## config.mk

```make
export PLATFORM = asap7
export DESIGN_NAME = store_buffer
export DESIGN_NICKNAME = d
export VERILOG_FILES = /design/src/rtl/store_buffer.sv
export SDC_FILE = /design/constraint.sdc
export NUM_CORES = 1
export LEC_CHECK = 0
export BUFFER_PORTS_ARGS = -buffer_cell BUFx2_ASAP7_75t_R
export CAP_MARGIN = 10
export CORE_ASPECT_RATIO = 1.2
export CORE_MARGIN = 1
export CORE_UTILIZATION = 45
export CORNER = BC
export CTS_CLUSTER_SIZE = 16
export DETAILED_ROUTE_END_ITERATION = 8
export PLACE_DENSITY_LB_ADDON = 0.1
export SYNTH_ARGS = -nofsm -noshare
export SYNTH_HDL_FRONTEND = slang
export SYNTH_SLANG_ARGS = --single-unit
```

## constraint.sdc

```tcl
# times in ps, capacitances in fF
create_clock -name clk -period 810 [get_ports clk]
set_input_delay 162 -clock clk [delete_from_list [all_inputs] [get_ports clk]]
set_output_delay 162 -clock clk [all_outputs]
set_load 2 [all_outputs]
```

## src/rtl/store_buffer.sv

```systemverilog
// -----------------------------------------------------------------------------
// store_buffer
//   Write buffer between the MEM-stage pipeline register and an 8-bit data
//   memory with a registered read port. Stores are queued in a circular FIFO
//   and retired to memory in cycles where no load owns the port. Loads
//   forward the youngest matching queued store, so queued data always hides
//   older memory contents. Load latency stays one cycle.
//
//   Optional feature: define STORE_BUFFER_COALESCE_EN to merge a store into
//   the youngest valid entry with the same address instead of allocating.
//
// Parameters
//   DEPTH : number of entries (power of two, 2..16)
//   AW    : address width
//   DW    : data width
//
// Ports
//   clk, reset       : clock, synchronous active-high reset
//   cpu_memread      : load request this cycle
//   cpu_memwrite     : store request this cycle
//   cpu_addr         : request address
//   cpu_wdata        : store data
//   cpu_rdata        : load result, valid the cycle after the request
//   stall            : store not accepted this cycle (buffer full)
//   sb_empty         : no valid entries
//   mem_memread      : data memory read enable
//   mem_memwrite     : data memory write enable
//   mem_addr         : data memory address
//   mem_writedata    : data memory write data
//   mem_readdata     : data memory registered read data
//
// Handshake: a store is accepted at the rising edge of any cycle where
//   cpu_memwrite=1 and stall=0; while stall=1 the pipeline holds the request.
// -----------------------------------------------------------------------------
module store_buffer #(
  parameter int DEPTH = 4,
  parameter int AW    = 8,
  parameter int DW    = 8
) (
  input  logic          clk,
  input  logic          reset,
  input  logic          cpu_memread,
  input  logic          cpu_memwrite,
  input  logic [AW-1:0] cpu_addr,
  input  logic [DW-1:0] cpu_wdata,
  output logic [DW-1:0] cpu_rdata,
  output logic          stall,
  output logic          sb_empty,
  output logic          mem_memread,
  output logic          mem_memwrite,
  output logic [AW-1:0] mem_addr,
  output logic [DW-1:0] mem_writedata,
  input  logic [DW-1:0] mem_readdata
);

  localparam int PW = $clog2(DEPTH);
  localparam int CW = PW + 1;

  logic          valid_q [DEPTH];
  logic          valid_d [DEPTH];
  logic [AW-1:0] addr_q  [DEPTH];
  logic [AW-1:0] addr_d  [DEPTH];
  logic [DW-1:0] data_q  [DEPTH];
  logic [DW-1:0] data_d  [DEPTH];
  logic [PW-1:0] head_q, head_d;
  logic [PW-1:0] tail_q, tail_d;
  logic [CW-1:0] count_q, count_d;
  logic          ld_q, ld_d;
  logic          hit_q, hit_d;
  logic [DW-1:0] fwd_q, fwd_d;

  logic          full;
  logic          ld_take;
  logic          drain;
  logic          alloc;
  logic          coalesce;
  logic          match_hit;
  logic [PW-1:0] match_sel;
  logic [PW-1:0] idx;

  // Youngest-match search: walk from head (oldest) to tail (youngest); a later
  // hit overrides an earlier one. Shared by load forwarding and coalescing.
  always_comb begin
    match_hit = 1'b0;
    match_sel = '0;
    idx       = '0;
    for (int k = 0; k < DEPTH; k++) begin
      idx = head_q + PW'(k);
      if (valid_q[idx] && (addr_q[idx] == cpu_addr)) begin
        match_hit = 1'b1;
        match_sel = idx;
      end
    end
  end

  // cpu_memread owns the memory port whenever it is high, which also blocks
  // the drain. With both requests high the store wins and the read result is
  // discarded (ld_d=0), so cpu_rdata returns 0 the next cycle. Reset also
  // blocks the drain so a store being retired that cycle is truly dropped.
  assign full    = (count_q == CW'(DEPTH));
  assign ld_take = cpu_memread & ~cpu_memwrite;
  assign drain   = ~reset & ~cpu_memread & (count_q != '0);

`ifdef STORE_BUFFER_COALESCE_EN
  // If the youngest match is the head, it is the only match; when it leaves
  // this cycle the store must allocate instead.
  assign coalesce = cpu_memwrite & match_hit & ~(drain & (match_sel == head_q));
`else
  assign coalesce = 1'b0;
`endif

  assign stall    = cpu_memwrite & full & ~coalesce;
  assign alloc    = cpu_memwrite & ~full & ~coalesce;
  assign sb_empty = (count_q == '0);

  always_comb begin
    for (int i = 0; i < DEPTH; i++) begin
      valid_d[i] = valid_q[i];
      addr_d[i]  = addr_q[i];
      data_d[i]  = data_q[i];
    end
    head_d  = head_q;
    tail_d  = tail_q;
    count_d = count_q + CW'(alloc) - CW'(drain);

    if (drain) begin
      valid_d[head_q] = 1'b0;
      head_d          = head_q + 1'b1;
    end
    // alloc never targets the draining head: alloc needs count<DEPTH and
    // drain needs count>0, so tail != head whenever both happen.
    if (alloc) begin
      valid_d[tail_q] = 1'b1;
      addr_d[tail_q]  = cpu_addr;
      data_d[tail_q]  = cpu_wdata;
      tail_d          = tail_q + 1'b1;
    end
    if (coalesce) begin
      data_d[match_sel] = cpu_wdata;
    end

    ld_d  = ld_take;
    hit_d = ld_take & match_hit;
    fwd_d = (ld_take & match_hit) ? data_q[match_sel] : '0;
  end

  // Memory port: a load takes priority, otherwise the head entry drains.
  always_comb begin
    mem_memread   = 1'b0;
    mem_memwrite  = 1'b0;
    mem_addr      = '0;
    mem_writedata = '0;
    if (cpu_memread) begin
      mem_memread = 1'b1;
      mem_addr    = cpu_addr;
    end else if (drain) begin
      mem_memwrite  = 1'b1;
      mem_addr      = addr_q[head_q];
      mem_writedata = data_q[head_q];
    end
  end

  assign cpu_rdata = ld_q ? (hit_q ? fwd_q : mem_readdata) : '0;

  always_ff @(posedge clk) begin
    if (reset) begin
      for (int i = 0; i < DEPTH; i++) valid_q[i] <= 1'b0;
      head_q  <= '0;
      tail_q  <= '0;
      count_q <= '0;
      ld_q    <= 1'b0;
      hit_q   <= 1'b0;
      fwd_q   <= '0;
    end else begin
      for (int i = 0; i < DEPTH; i++) valid_q[i] <= valid_d[i];
      head_q  <= head_d;
      tail_q  <= tail_d;
      count_q <= count_d;
      ld_q    <= ld_d;
      hit_q   <= hit_d;
      fwd_q   <= fwd_d;
    end
  end

  // Payload storage needs no reset; it is only read through valid entries.
  always_ff @(posedge clk) begin
    for (int i = 0; i < DEPTH; i++) begin
      addr_q[i] <= addr_d[i];
      data_q[i] <= data_d[i];
    end
  end

endmodule

```

Yosys cells after proc, flatten, opt, wreduce, memory -nomap -nowiden --
Memory sizes are Yosys's and may differ from the RTL's. A register that Yosys moved wholly into a read port is not among the register bits. Cells that the tools add are included. W data, S select, Z words.
Word-level totals: memories kept 3, output and inout bits 28, logic and storage cells 94, input bits 28, memory bits (read-only) 0, bits in latches 0, RAM bits 68, flip-flop bits (word level) 9
Memories:
- addr_q | depth 4, bits a word 8, rd ports 8, clocked after Yosys merged registers in 1, write ports 4, line 61 | logic [AW-1:0] addr_q [DEPTH];
- data_q | depth 4, bits a word 8, rd ports 6, clocked after Yosys merged registers in 2, write ports 4, line 63 | logic [DW-1:0] data_q [DEPTH];
- valid_q | depth 4, bits a word 1, rd ports 8, clocked after Yosys merged registers in 1, write ports 4, line 59 | logic valid_q [DEPTH];
Cells by class: reduce and logical (&&, ||, !) cells 9, $mul 0, shifts and indexed selects 0, muxes and demuxes 42, eq/ne operators 5, div/mod/pow operators 0, magnitude comparators 4, bitwise logic cells 20, add/subtract/negate cells 6
Operators by type and width (number):
- $bwmux W32 | 2
- $mux W32 | 2
- $mux W8 | 7
- $eq A8 B8 Y1 | 4
- $mux W2 | 10
- $demux W8 S2 | 1
- $mux W1 | 16
- $mux W4 | 2
- $and A1 B1 Y1 | 6
- $ge A3 B3 Y1 const B | 2
- $logic_and A1 B1 Y1 | 6
- $lt A3 B1 Y1 const B | 2
- $not A2 Y3 | 2
- $not A1 Y1 | 5
- $add A2 B1 Y2 const B | 2
- $add A2 B2 Y2 const B | 2
- $and A4 B4 Y4 | 1
- $demux W1 S2 | 2
- $not A4 Y4 | 1
- $or A1 B1 Y1 | 4
- $or A4 B4 Y4 | 1
- $add A3 B1 Y3 | 1
- $eq A3 B3 Y1 const B | 1
- $logic_not A3 Y1 | 1
- other kinds (3) | 3

Depth between registers and ports, before layout --
Gate-level depths: netlist of the first run.
depth after elaboration 11, depth in mapped cells 14, mapped depth without buffers 10

Worst setup path after synthesis of the first run --
OpenSTA, ideal clock, no wires.
path type input -> register, start input port cpu_addr[0], end register fwd_q[3], read port of data_q, data required time 797.0 ps, stages on the path 12, path buffers 3, arrival time 394.5 ps, path slack 402.5 ps, library setup time 13.0 ps, cell sequence BUFx2 > AND2x2 > AO32x1 > OR4x1 > OR5x1 > OR2x2 > AND2x2 > AO221x1 > BUFx6f > BUFx12f > NOR2x1 > AOI221x1
Between the ends: cells in the longest elaborated chain, start to end 9, elaborated cells between the ends (all ways) 19, those cells by class eq/ne (4); mux (8); bitwise (2); reduce/logical (5)
Ends and longest elaborated chain:
- from (decl) | line 44 | input logic [AW-1:0] cpu_addr,
- $eq A8 B8 Y1 | line 89 | if (valid_q[idx] && (addr_q[idx] == cpu_addr)) begin
- $logic_and A1 B1 Y1 | line 89
- $mux W1 (4 in series) | line 89
- $and A1 B1 Y1 | line 144 | fwd_d = (ld_take & match_hit) ? data_q[match_sel] : '0;
- $not A1 Y1 (no line)
- $reduce_or A2 Y1 (no line)
- to (decl) | line 70 | logic [DW-1:0] fwd_q, fwd_d;
Several ways; a longest one is shown, not always the timed one. A chain may end at the register's enable or synchronous reset.

Worst setup path after layout of the first run --
start register head_q[1], end register fwd_q[2], read port of data_q
Between the ends: cells in the longest elaborated chain, start to end 10, elaborated cells between the ends (all ways) 21, those cells by class add/sub (3); eq/ne (3); mux (7); bitwise (2); reduce/logical (4); memory (2)
Ends and longest elaborated chain:
- from (decl) | line 65 | logic [PW-1:0] head_q, head_d;
- from (signal assigned) | line 168 | head_q <= '0;
- from (signal assigned) | line 176 | head_q <= head_d;
- $add A2 B1 Y2 | line 88 | idx = head_q + PW'(k);
- $mem_v2 Z4 W8
- $eq A8 B8 Y1 | line 89
- $logic_and A1 B1 Y1 | line 89
- $mux W1 (3 in series) | line 89
- $and A1 B1 Y1 | line 144
- $not A1 Y1 (no line)
- $reduce_or A2 Y1 (no line)
Several ways; a longest one is shown, not always the timed one.

==> metrics.cfg, run 1 <==
[critical_path]
r2r_end = fwd_q[2]$_SDFF_PP0_
timing.rr.start = head_q[1]$_SDFFE_PP0P_
rrSetupSlack_ps = 268
worstRegToRegCells = 11
endpoint_kind = register
required_ps = 848
startpoint_type = register
crit_fanout = 57
path_class = register to register
arrival_ps = 580

[timing]
setup-tns-final_ps = 0
hold_viol = 0
clock.fmax_mhz = 1844
fin_skew_ps = 4.505
fin_crit_sh = 0.6696
worstMarginPinSlew_ps = 240.8
slew_viol_final = 0
finalSetupViolCount = 0
rsz0062_at_grt = false
slew_headroom = 0.2474
finalCriticalPeriod_ps = 542.4

[routing]
wire_per_inst_um = 2.416
vias_per_cell = 7.578
drc_errors = 0
dr_wl_m3_um = 1304
drt_iter0_markers = 158
drt-pass1-iter-count = 4
wirelength_m2_um = 906
final_antenna_net_count = 0
routed_wl_um = 2385
vias = 7479
wl_m4_um = 108

[synth]
synth_top_cell_area_share = 0.2497
ys_types = 40
yosys-top-cells-area = DFFHQNx1, AO21x1, AND2x2, NOR2x1, OA211x2
syn_avg_cell_area_um2 = 0.1170
synthCells = 868
synthArstFlopShare = 0
seq_area_frac_synth = 0.2497
syn_area_um2 = 101.6
synth_seq_cells = 87
synthFlopType = DFFHQNx1
yosys_warnings = 1
synthesis.nets = 897
synth_top_area_cell = DFFHQNx1

[clock_network]
cts_root_buffer = BUFx4
cts_setup_buffers = 0
max-clock-path-buffers = 2
worstSkewPairLatency_ps = 52
ctsHoldBuffers = 0
clock-sinks = 87
cts_resized = 0
cts.reportedPaths.clkPinSlew_ps = 23
cts_tree = built
cts_buffers = 9
htreeDepth = 3

[power_and_ir_drop]
cellLeakagePower_nw = 66.78
ir_worst_vdd_mv = 2.131
power_frac_seq = 0.331
switching_share = 0.3987
p_per_area_mw_per_mm2 = 10900
combPwrFrac = 0.580
p_int_mw = 0.6903
power_switching_mw = 0.4578
clkPwrFrac = 0.089
p_total_mw = 1.148

[worst_hold_path]
hp-start = addr_q[2][1]$_DFFE_PP_
hold_path_end = addr_q[2][1]$_DFFE_PP_
hold_depth = 2
hp-class = register to register

[global_routing]
grt_pass1_vias = 6957
grt_usage = 0.09875
grt_max_degree = 72
overflow = 0
grt_pass1_wl_um = 3628

[floorplan]
row_count = 60
chipWidth_um = 15.72
io_pins = 56
initial_utilization = 0.4590
die_h_um = 18.46
coreArea_um2 = 221.3
fp.dieArea_um2 = 290.1

[finish]
antenna_cells = 0
fillers = 1211
num-nets-final = 891
drive_gt1_frac = 0.3552
syn_to_final_growth_pct = 3.646
mostFrequentLayoutCells = AO21x1, DFFHQNx1, AND2x2
fin_util = 0.4758
final_common_cell = AO21x1

[job]
cap_viol_max_count = 0

[placement]
portBuffers = 55
dpl.hpwl_um = 1706
gp_congestion = 0.5735

[status]
run_status = finished, final reports clean

[how the worst max path moves through the flow]
stage | from | to | slack [ps] | cells after the start
CTS | head_q[1]$_SDFFE_PP0P_ | fwd_q[2]$_SDFF_PP0_ | 279 | 11
detailed placement | head_q[1]$_SDFFE_PP0P_ | fwd_q[2]$_SDFF_PP0_ | 286 | 11
global route | head_q[1]$_SDFFE_PP0P_ | fwd_q[2]$_SDFF_PP0_ | 255 | 11
floorplan | cpu_addr[0] | fwd_q[3]$_SDFF_PP0_ | 403 | 12
global placement | head_q[1]$_SDFFE_PP0P_ | fwd_q[7]$_SDFF_PP0_ | 295 | 11
finish | head_q[1]$_SDFFE_PP0P_ | fwd_q[2]$_SDFF_PP0_ | 268 | 11
[cell families after synthesis]
group           share of synthesized area
flops                              0.2497
xor+xnor                          0.06372
simple gates                       0.2959
fa+ha+maj                        0.002009
compound gates                     0.3008
buf+inv                           0.08783
[power groups by stage]
| stage | sequential, mW | clock, mW | combinational, mW |
|---|---|---|---|
| after floorplan | 0.367 | 0 | 0.613 |
| after global placement | 0.387 | 0 | 0.657 |
| after detailed placement | 0.387 | 0 | 0.662 |
| after CTS | 0.380 | 0.103 | 0.664 |
| after global routing | 0.385 | 0.108 | 0.691 |
| final | 0.380 | 0.102 | 0.666 |
[through the flow]
step           cells  hold slack (ps)  worst slack [ps]  instance area, um2
2_1_floorplan    868            47.27             402.5               101.6
3_3_place_gp     971            49.58             295.1               103.2
3_5_place_dp     971            50.85             285.6               103.2
4_1_cts          987            51.30             278.6               105.3
5_1_grt          987            53.14             254.8               105.3
6_report         987            50.80             267.6               105.3
[worst max-delay path, stage by stage, from the launching register on]
cell	delay (ps)
DFFHQNx1	39
BUFx3	43
INVx1	106
AO21x2	51
AO32x1	25
OR4x1	26
OR5x1	37
NOR2x1	47
AO32x1	27
AO221x1	60
NOR2x1	23
AOI221x1	15
[sequential cells by signal, indices dropped and copies added, names as in the netlist, named ones only]
| name | cells |
|---|---|
| addr_q | 32 |
| head_q | 2 |
| count_q | 3 |
| data_q | 32 |
| hit_q | 1 |
| valid_q | 4 |
| fwd_q | 8 |
| tail_q | 2 |
| ld_q | 1 |
[Yosys cell counts (2+ instances only)]
| master | number |
|---|---|
| AND2x2 | 80 |
| AND3x1 | 31 |
| AND4x1 | 16 |
| AND5x1 | 3 |
| AO211x2 | 3 |
| AO21x1 | 110 |
| AO21x2 | 3 |
| AO221x1 | 5 |
| AO31x2 | 7 |
| AO32x1 | 10 |
| AOI211x1 | 5 |
| AOI21x1 | 23 |
| AOI221x1 | 8 |
| AOI22x1 | 3 |
| BUFx2 | 58 |
| BUFx3 | 12 |
| BUFx6f | 4 |
| DFFHQNx1 | 87 |
| INVx1 | 60 |
| NAND2x1 | 70 |
| NAND3x1 | 2 |
| NOR2x1 | 79 |
| NOR3x1 | 4 |
| OA211x2 | 56 |
| OA21x2 | 31 |
| OA22x2 | 2 |
| OAI21x1 | 4 |
| OR2x2 | 12 |
| OR3x1 | 20 |
| OR4x1 | 4 |
| OR5x1 | 10 |
| XNOR2x1 | 4 |
| XNOR2x2 | 32 |
| XOR2x2 | 4 |
[layer usage]
layer / vias to the layer above / track usage / part of all wire
M5: 0 / 0.02697 / 0.027
M7: - / 0 / 0
M2: 4154 / 0.2053 / 0.38
M4: 47 / 0.01514 / 0.045
M1: 2987 / - / -
M6: 0 / 0 / 0
M3: 291 / 0.2265 / 0.55
[final cells by class]
type                    instances  area [um2]  share of cell area
well taps                     120       3.499             0.03323
inverters                      61       2.683             0.02548
clock buffers                  10       1.035            0.009831
multi-input cells             644       67.30              0.6392
flip-flops and latches         87       25.38              0.2411
repair buffers                 59       4.359             0.04140
clock inverters                 6       1.035            0.009831
Power figures use the tool's default switching activity.
==> run 2, diff against run 1 <==
==> constraint.sdc (replaced) <==
# times in ps, capacitances in fF
create_clock -name clk -period 490 [get_ports clk]
set_input_delay 98 -clock clk [delete_from_list [all_inputs] [get_ports clk]]
set_output_delay 98 -clock clk [all_outputs]
set_load 2 [all_outputs]
==> metrics.cfg, run 2 (synthesis results as in run 1) <==
[status]
run_status = finished, final reports clean

[power_and_ir_drop]
switching_share = 0.3850
p_int_mw = 1.201
cellLeakagePower_nw = 68.44
combPwrFrac = 0.567
power_frac_seq = 0.321
power_switching_mw = 0.7516
p_per_area_mw_per_mm2 = 18370
p_total_mw = 1.952
clkPwrFrac = 0.112
ir_worst_vdd_mv = 3.666

[critical_path]
path_class = register to register
timing.rr.start = head_q[0]$_SDFFE_PP0P_
cp_top_family = compound AO/OA/AOI/OAI gates
path_cells = INVx2 -> BUFx3 -> AO21x1 -> XNOR2x2 -> OA211x2 -> AND3x1 -> OA222x2 -> AO221x1 -> NOR2x1 -> AOI221x1
cpMaxStageDelayCell = DFFHQNx2
crit_buf_inv = 2
crit_fanout = 27
required_ps = 526
arrival_ps = 477
r2r_end = fwd_q[6]$_SDFF_PP0_
endpoint_kind = register
worstSetupStartpoint = head_q[0]$_SDFFE_PP0P_
rrSetupSlack_ps = 49
path_depth = 10
startpoint_type = register
slowest_delay_ps = 71
worstRegToRegCells = 10

[routing]
drt-pass1-iter-count = 4
drt_iter0_markers = 231
drc_errors = 0
vias_per_cell = 7.749
vias = 7703
wire_per_inst_um = 2.483
final_antenna_net_count = 0
routed_wl_um = 2468

[placement]
dp_slack_ps = 64.63
gp_congestion = 0.5785
placedCellCount = 979
portBuffers = 55
place_area_um2 = 104.0
dpl.hpwl_um = 1800

[timing]
finalWorstSetupSlack_ps = 49.43
setup-tns-final_ps = 0
clock.fmax_mhz = 2270
rsz0062_at_grt = false
hold_viol = 0
worstMarginPinSlew_ps = 131.5
slew_headroom = 0.5889
fin_crit_sh = 0.8991
finalCriticalPeriod_ps = 440.6
whs_ps = 51.29
finalSetupViolCount = 0
fin_skew_ps = 3.483
slew_viol_final = 0

[finish]
mostFrequentLayoutCells = AO21x1, DFFHQNx1, AND2x2
reg_top3 = addr_q: 32 flops, data_q: 32 flops, fwd_q: 8 flops
num-nets-final = 899
drive_gt1_frac = 0.3604
antenna_cells = 0
final_common_cell = AO21x1
syn_to_final_growth_pct = 4.608
finalNonFillerCells = 994
finalInstanceArea_um2 = 106.3
fillers = 1186
fin_util = 0.4802

[worst_hold_path]
hp-start = data_q[1][7]$_DFFE_PP_
hp-class = register to register
hold_depth = 2
hold_path_end = data_q[1][7]$_DFFE_PP_

[clock_network]
ctsHoldBuffers = 0
htreeDepth = 3
max-clock-path-buffers = 2
worstSkewPairLatency_ps = 50
cts_setup_buffers = 0
cts.reportedPaths.clkPinSlew_ps = 20
cts_tree = built
cts_root_buffer = BUFx4
cts_resized = 0
cts_buffers = 9
clock-sinks = 87

[floorplan]
fp.dieArea_um2 = 290.1
row_count = 60
chipWidth_um = 15.72
coreArea_um2 = 221.3
io_pins = 56
die_h_um = 18.46
initial_utilization = 0.4590

[global_routing]
grt_pass1_vias = 7138
overflow = 0
grt_max_degree = 57
grt_pass1_wl_um = 3742
grt_usage = 0.1024

[job]
cap_viol_max_count = 0

run 2: changes by cell type in the layout (fill, tap and decap cells not counted), sizes merged:
cell	previous run	this run
CKINVDC	2	0
BUF	69	82
INV	65	61
run 2: worst max-delay path by stage:
stage | slack (ps) | to
after global placement | 70 | fwd_q[7]$_SDFF_PP0_
after floorplan | 147 | fwd_q[3]$_SDFF_PP0_
after global routing | 40 | fwd_q[6]$_SDFF_PP0_
final | 49 | fwd_q[6]$_SDFF_PP0_
after detailed placement | 65 | fwd_q[2]$_SDFF_PP0_
after CTS | 58 | fwd_q[4]$_SDFF_PP0_
run 2: worst register-to-register path: stages (launching register included):
cell      delay [ps]
DFFHQNx2          71
INVx2             49
BUFx3             47
AO21x1            25
XNOR2x2           20
OA211x2           22
AND3x1            47
OA222x2           40
AO221x1           63
NOR2x1            30
AOI221x1          14
run 2: layout make-up:
type	instances	area, um2	share of cell area
Clock buffer	15	2.289	0.02154
Inverter	61	2.683	0.02524
Multi-Input combinational cell	644	67.30	0.6333
Sequential cell	87	25.38	0.2389
Tap cell	120	3.499	0.03293
Timing Repair Buffer	67	5.118	0.04815
run 2: metal layers:
layer / routed length, um / track usage
M7: 0 / 0
M2: 905 / 0.2092
M3: 1362 / 0.2372
M5: 63 / 0.02473
M4: 136 / 0.02005
M6: 0 / 0
run 2: power groups by stage:
stage,Sequential (mW),Combinational (mW),Clock [mW]
2_1_floorplan,0.606,1.01,0
3_3_place_gp,0.638,1.09,0
3_5_place_dp,0.640,1.10,0
4_1_cts,0.629,1.10,0.220
5_1_grt,0.637,1.15,0.228
6_report,0.627,1.11,0.218
==> run 3, diff against run 2 <==
--- a/config.mk
+++ b/config.mk
@@ -13,6 +13,7 @@
 export CORNER = BC
 export CTS_CLUSTER_SIZE = 16
 export DETAILED_ROUTE_END_ITERATION = 8
+export MAX_ROUTING_LAYER = M5
 export PLACE_DENSITY_LB_ADDON = 0.1
 export SYNTH_ARGS = -nofsm -noshare
 export SYNTH_HDL_FRONTEND = slang
==> metrics.cfg, run 3 (synthesis results as in run 1) <==
[finish]
mostFrequentLayoutCells = AO21x1, DFFHQNx1, AND2x2
num-nets-final = 899
fillers = 1202
finalInstanceArea_um2 = 105.7
syn_to_final_growth_pct = 4.076
drive_gt1_frac = 0.3611
antenna_cells = 0
fin_util = 0.4777
reg_top3 = addr_q: 32 flops, data_q: 32 flops, fwd_q: 8 flops
final_common_cell = AO21x1

[timing]
slew_viol_final = 0
worstMarginPinSlew_ps = 135.9
clock.fmax_mhz = 2274
rsz0062_at_grt = false
hold_viol = 0
fin_skew_ps = 4.667
finalSetupViolCount = 0
whs_ps = 51.64
setup-tns-final_ps = 0
fin_crit_sh = 0.8975
slew_headroom = 0.5753
finalCriticalPeriod_ps = 439.8

[routing]
vias = 7646
drt-pass1-iter-count = 4
dr_wl_m3_um = 1371
drt_iter0_markers = 196
vias_per_cell = 7.684
highest_layer = M5
routed_wl_um = 2460
wirelength_m2_um = 895
drc_errors = 0
wire_per_inst_um = 2.472
wl_m4_um = 121
final_antenna_net_count = 0

[floorplan]
fp.dieArea_um2 = 290.1
chipWidth_um = 15.72
coreArea_um2 = 221.3
die_h_um = 18.46
row_count = 60
io_pins = 56
initial_utilization = 0.4590

[critical_path]
worstRegToRegCells = 10
crit_buf_inv = 2
path_class = register to register
timing.rr.start = head_q[0]$_SDFFE_PP0P_
cp_top_family = compound AO/OA/AOI/OAI gates
crit_fanout = 27
rrSetupSlack_ps = 50
r2r_end = fwd_q[4]$_SDFF_PP0_
arrival_ps = 478
startpoint_type = register
cpMaxStageDelayCell = DFFHQNx2
path_depth = 10
slowest_delay_ps = 73
required_ps = 528
path_cells = INVx2 -> BUFx3 -> AO21x1 -> XNOR2x2 -> OA211x2 -> AND3x1 -> OA222x2 -> AO221x1 -> NOR2x1 -> AOI221x1
endpoint_kind = register

[clock_network]
worstSkewPairLatency_ps = 52
cts_tree = built
ctsHoldBuffers = 0
clock-sinks = 87
cts_root_buffer = BUFx4
cts_setup_buffers = 0
max-clock-path-buffers = 2
cts_buffers = 9
cts.reportedPaths.clkPinSlew_ps = 21
htreeDepth = 3
cts_resized = 0

[power_and_ir_drop]
p_per_area_mw_per_mm2 = 18060
ir_worst_vdd_mv = 3.591
p_total_mw = 1.909
cellLeakagePower_nw = 67.82

[worst_hold_path]
hold_depth = 2
hold_path_end = valid_q[1]$_SDFF_PP0_
hp-start = valid_q[1]$_SDFF_PP0_
hp-class = register to register

[global_routing]
grt_usage = 0.1328
grt_pass1_vias = 7068
grt_pass1_wl_um = 3735
overflow = 0
grt_max_degree = 57

[status]
run_status = finished, final reports clean

[placement]
place_area_um2 = 104.0
portBuffers = 55
gp_congestion = 0.6555
dpl.hpwl_um = 1792

[job]
cap_viol_max_count = 0

==> run 3: changes by cell type in the layout (fill, tap and decap cells not counted) <==
cell and change:
INVx6 +2, INVx5 +1, BUFx24 -2, BUFx2 -2, INVx3 +2
==> run 3: power by group <==
group          total [mW]  internal (mW)  switching, mW
Sequential          0.627          0.471          0.155
Combinational        1.11          0.608          0.499
Clock               0.176         0.0704          0.106
==> run 3: per-stage QoR <==
stage	instances	worst slack, ps
4_1_cts	995	57.01
6_report	995	50.20
5_1_grt	995	38.91
3_5_place_dp	979	63.30
2_1_floorplan	868	146.5
3_3_place_gp	979	69.76
==> run 3: tightest hold or removal path, stage by stage, from the launching register on <==
cell and delay (ps):
DFFHQNx1 44, AO21x1 15, AOI21x1 7
==> run 3: worst max-delay path by stage <==
stage / startpoint / endpoint / slack, ps
4_1_cts: head_q[0]$_SDFFE_PP0P_ / fwd_q[4]$_SDFF_PP0_ / 57
3_5_place_dp: head_q[0]$_SDFFE_PP0P_ / fwd_q[5]$_SDFF_PP0_ / 63
3_3_place_gp: head_q[0]$_SDFFE_PP0P_ / fwd_q[7]$_SDFF_PP0_ / 70
5_1_grt: head_q[0]$_SDFFE_PP0P_ / fwd_q[5]$_SDFF_PP0_ / 39
6_report: head_q[0]$_SDFFE_PP0P_ / fwd_q[4]$_SDFF_PP0_ / 50
2_1_floorplan: cpu_addr[0] / fwd_q[3]$_SDFF_PP0_ / 147
==> run 3: area by class of cell <==
cell class | count | area, um2 | share of cell area
Clock inverter | 5 | 0.4811 | 0.004550
Sequential cell | 87 | 25.38 | 0.2401
Clock buffer | 11 | 1.268 | 0.01200
Multi-Input combinational cell | 644 | 67.30 | 0.6365
Inverter | 61 | 2.683 | 0.02537
Timing Repair Buffer | 67 | 5.118 | 0.04840
Tap cell | 120 | 3.499 | 0.03309
==> run 3: layer usage <==
layer,track usage,vias up
M1,-,3000
M2,0.2055,4276
M3,0.2377,306
M4,0.01705,64
M5,0.02781,0
M6,-,0
M7,-,-
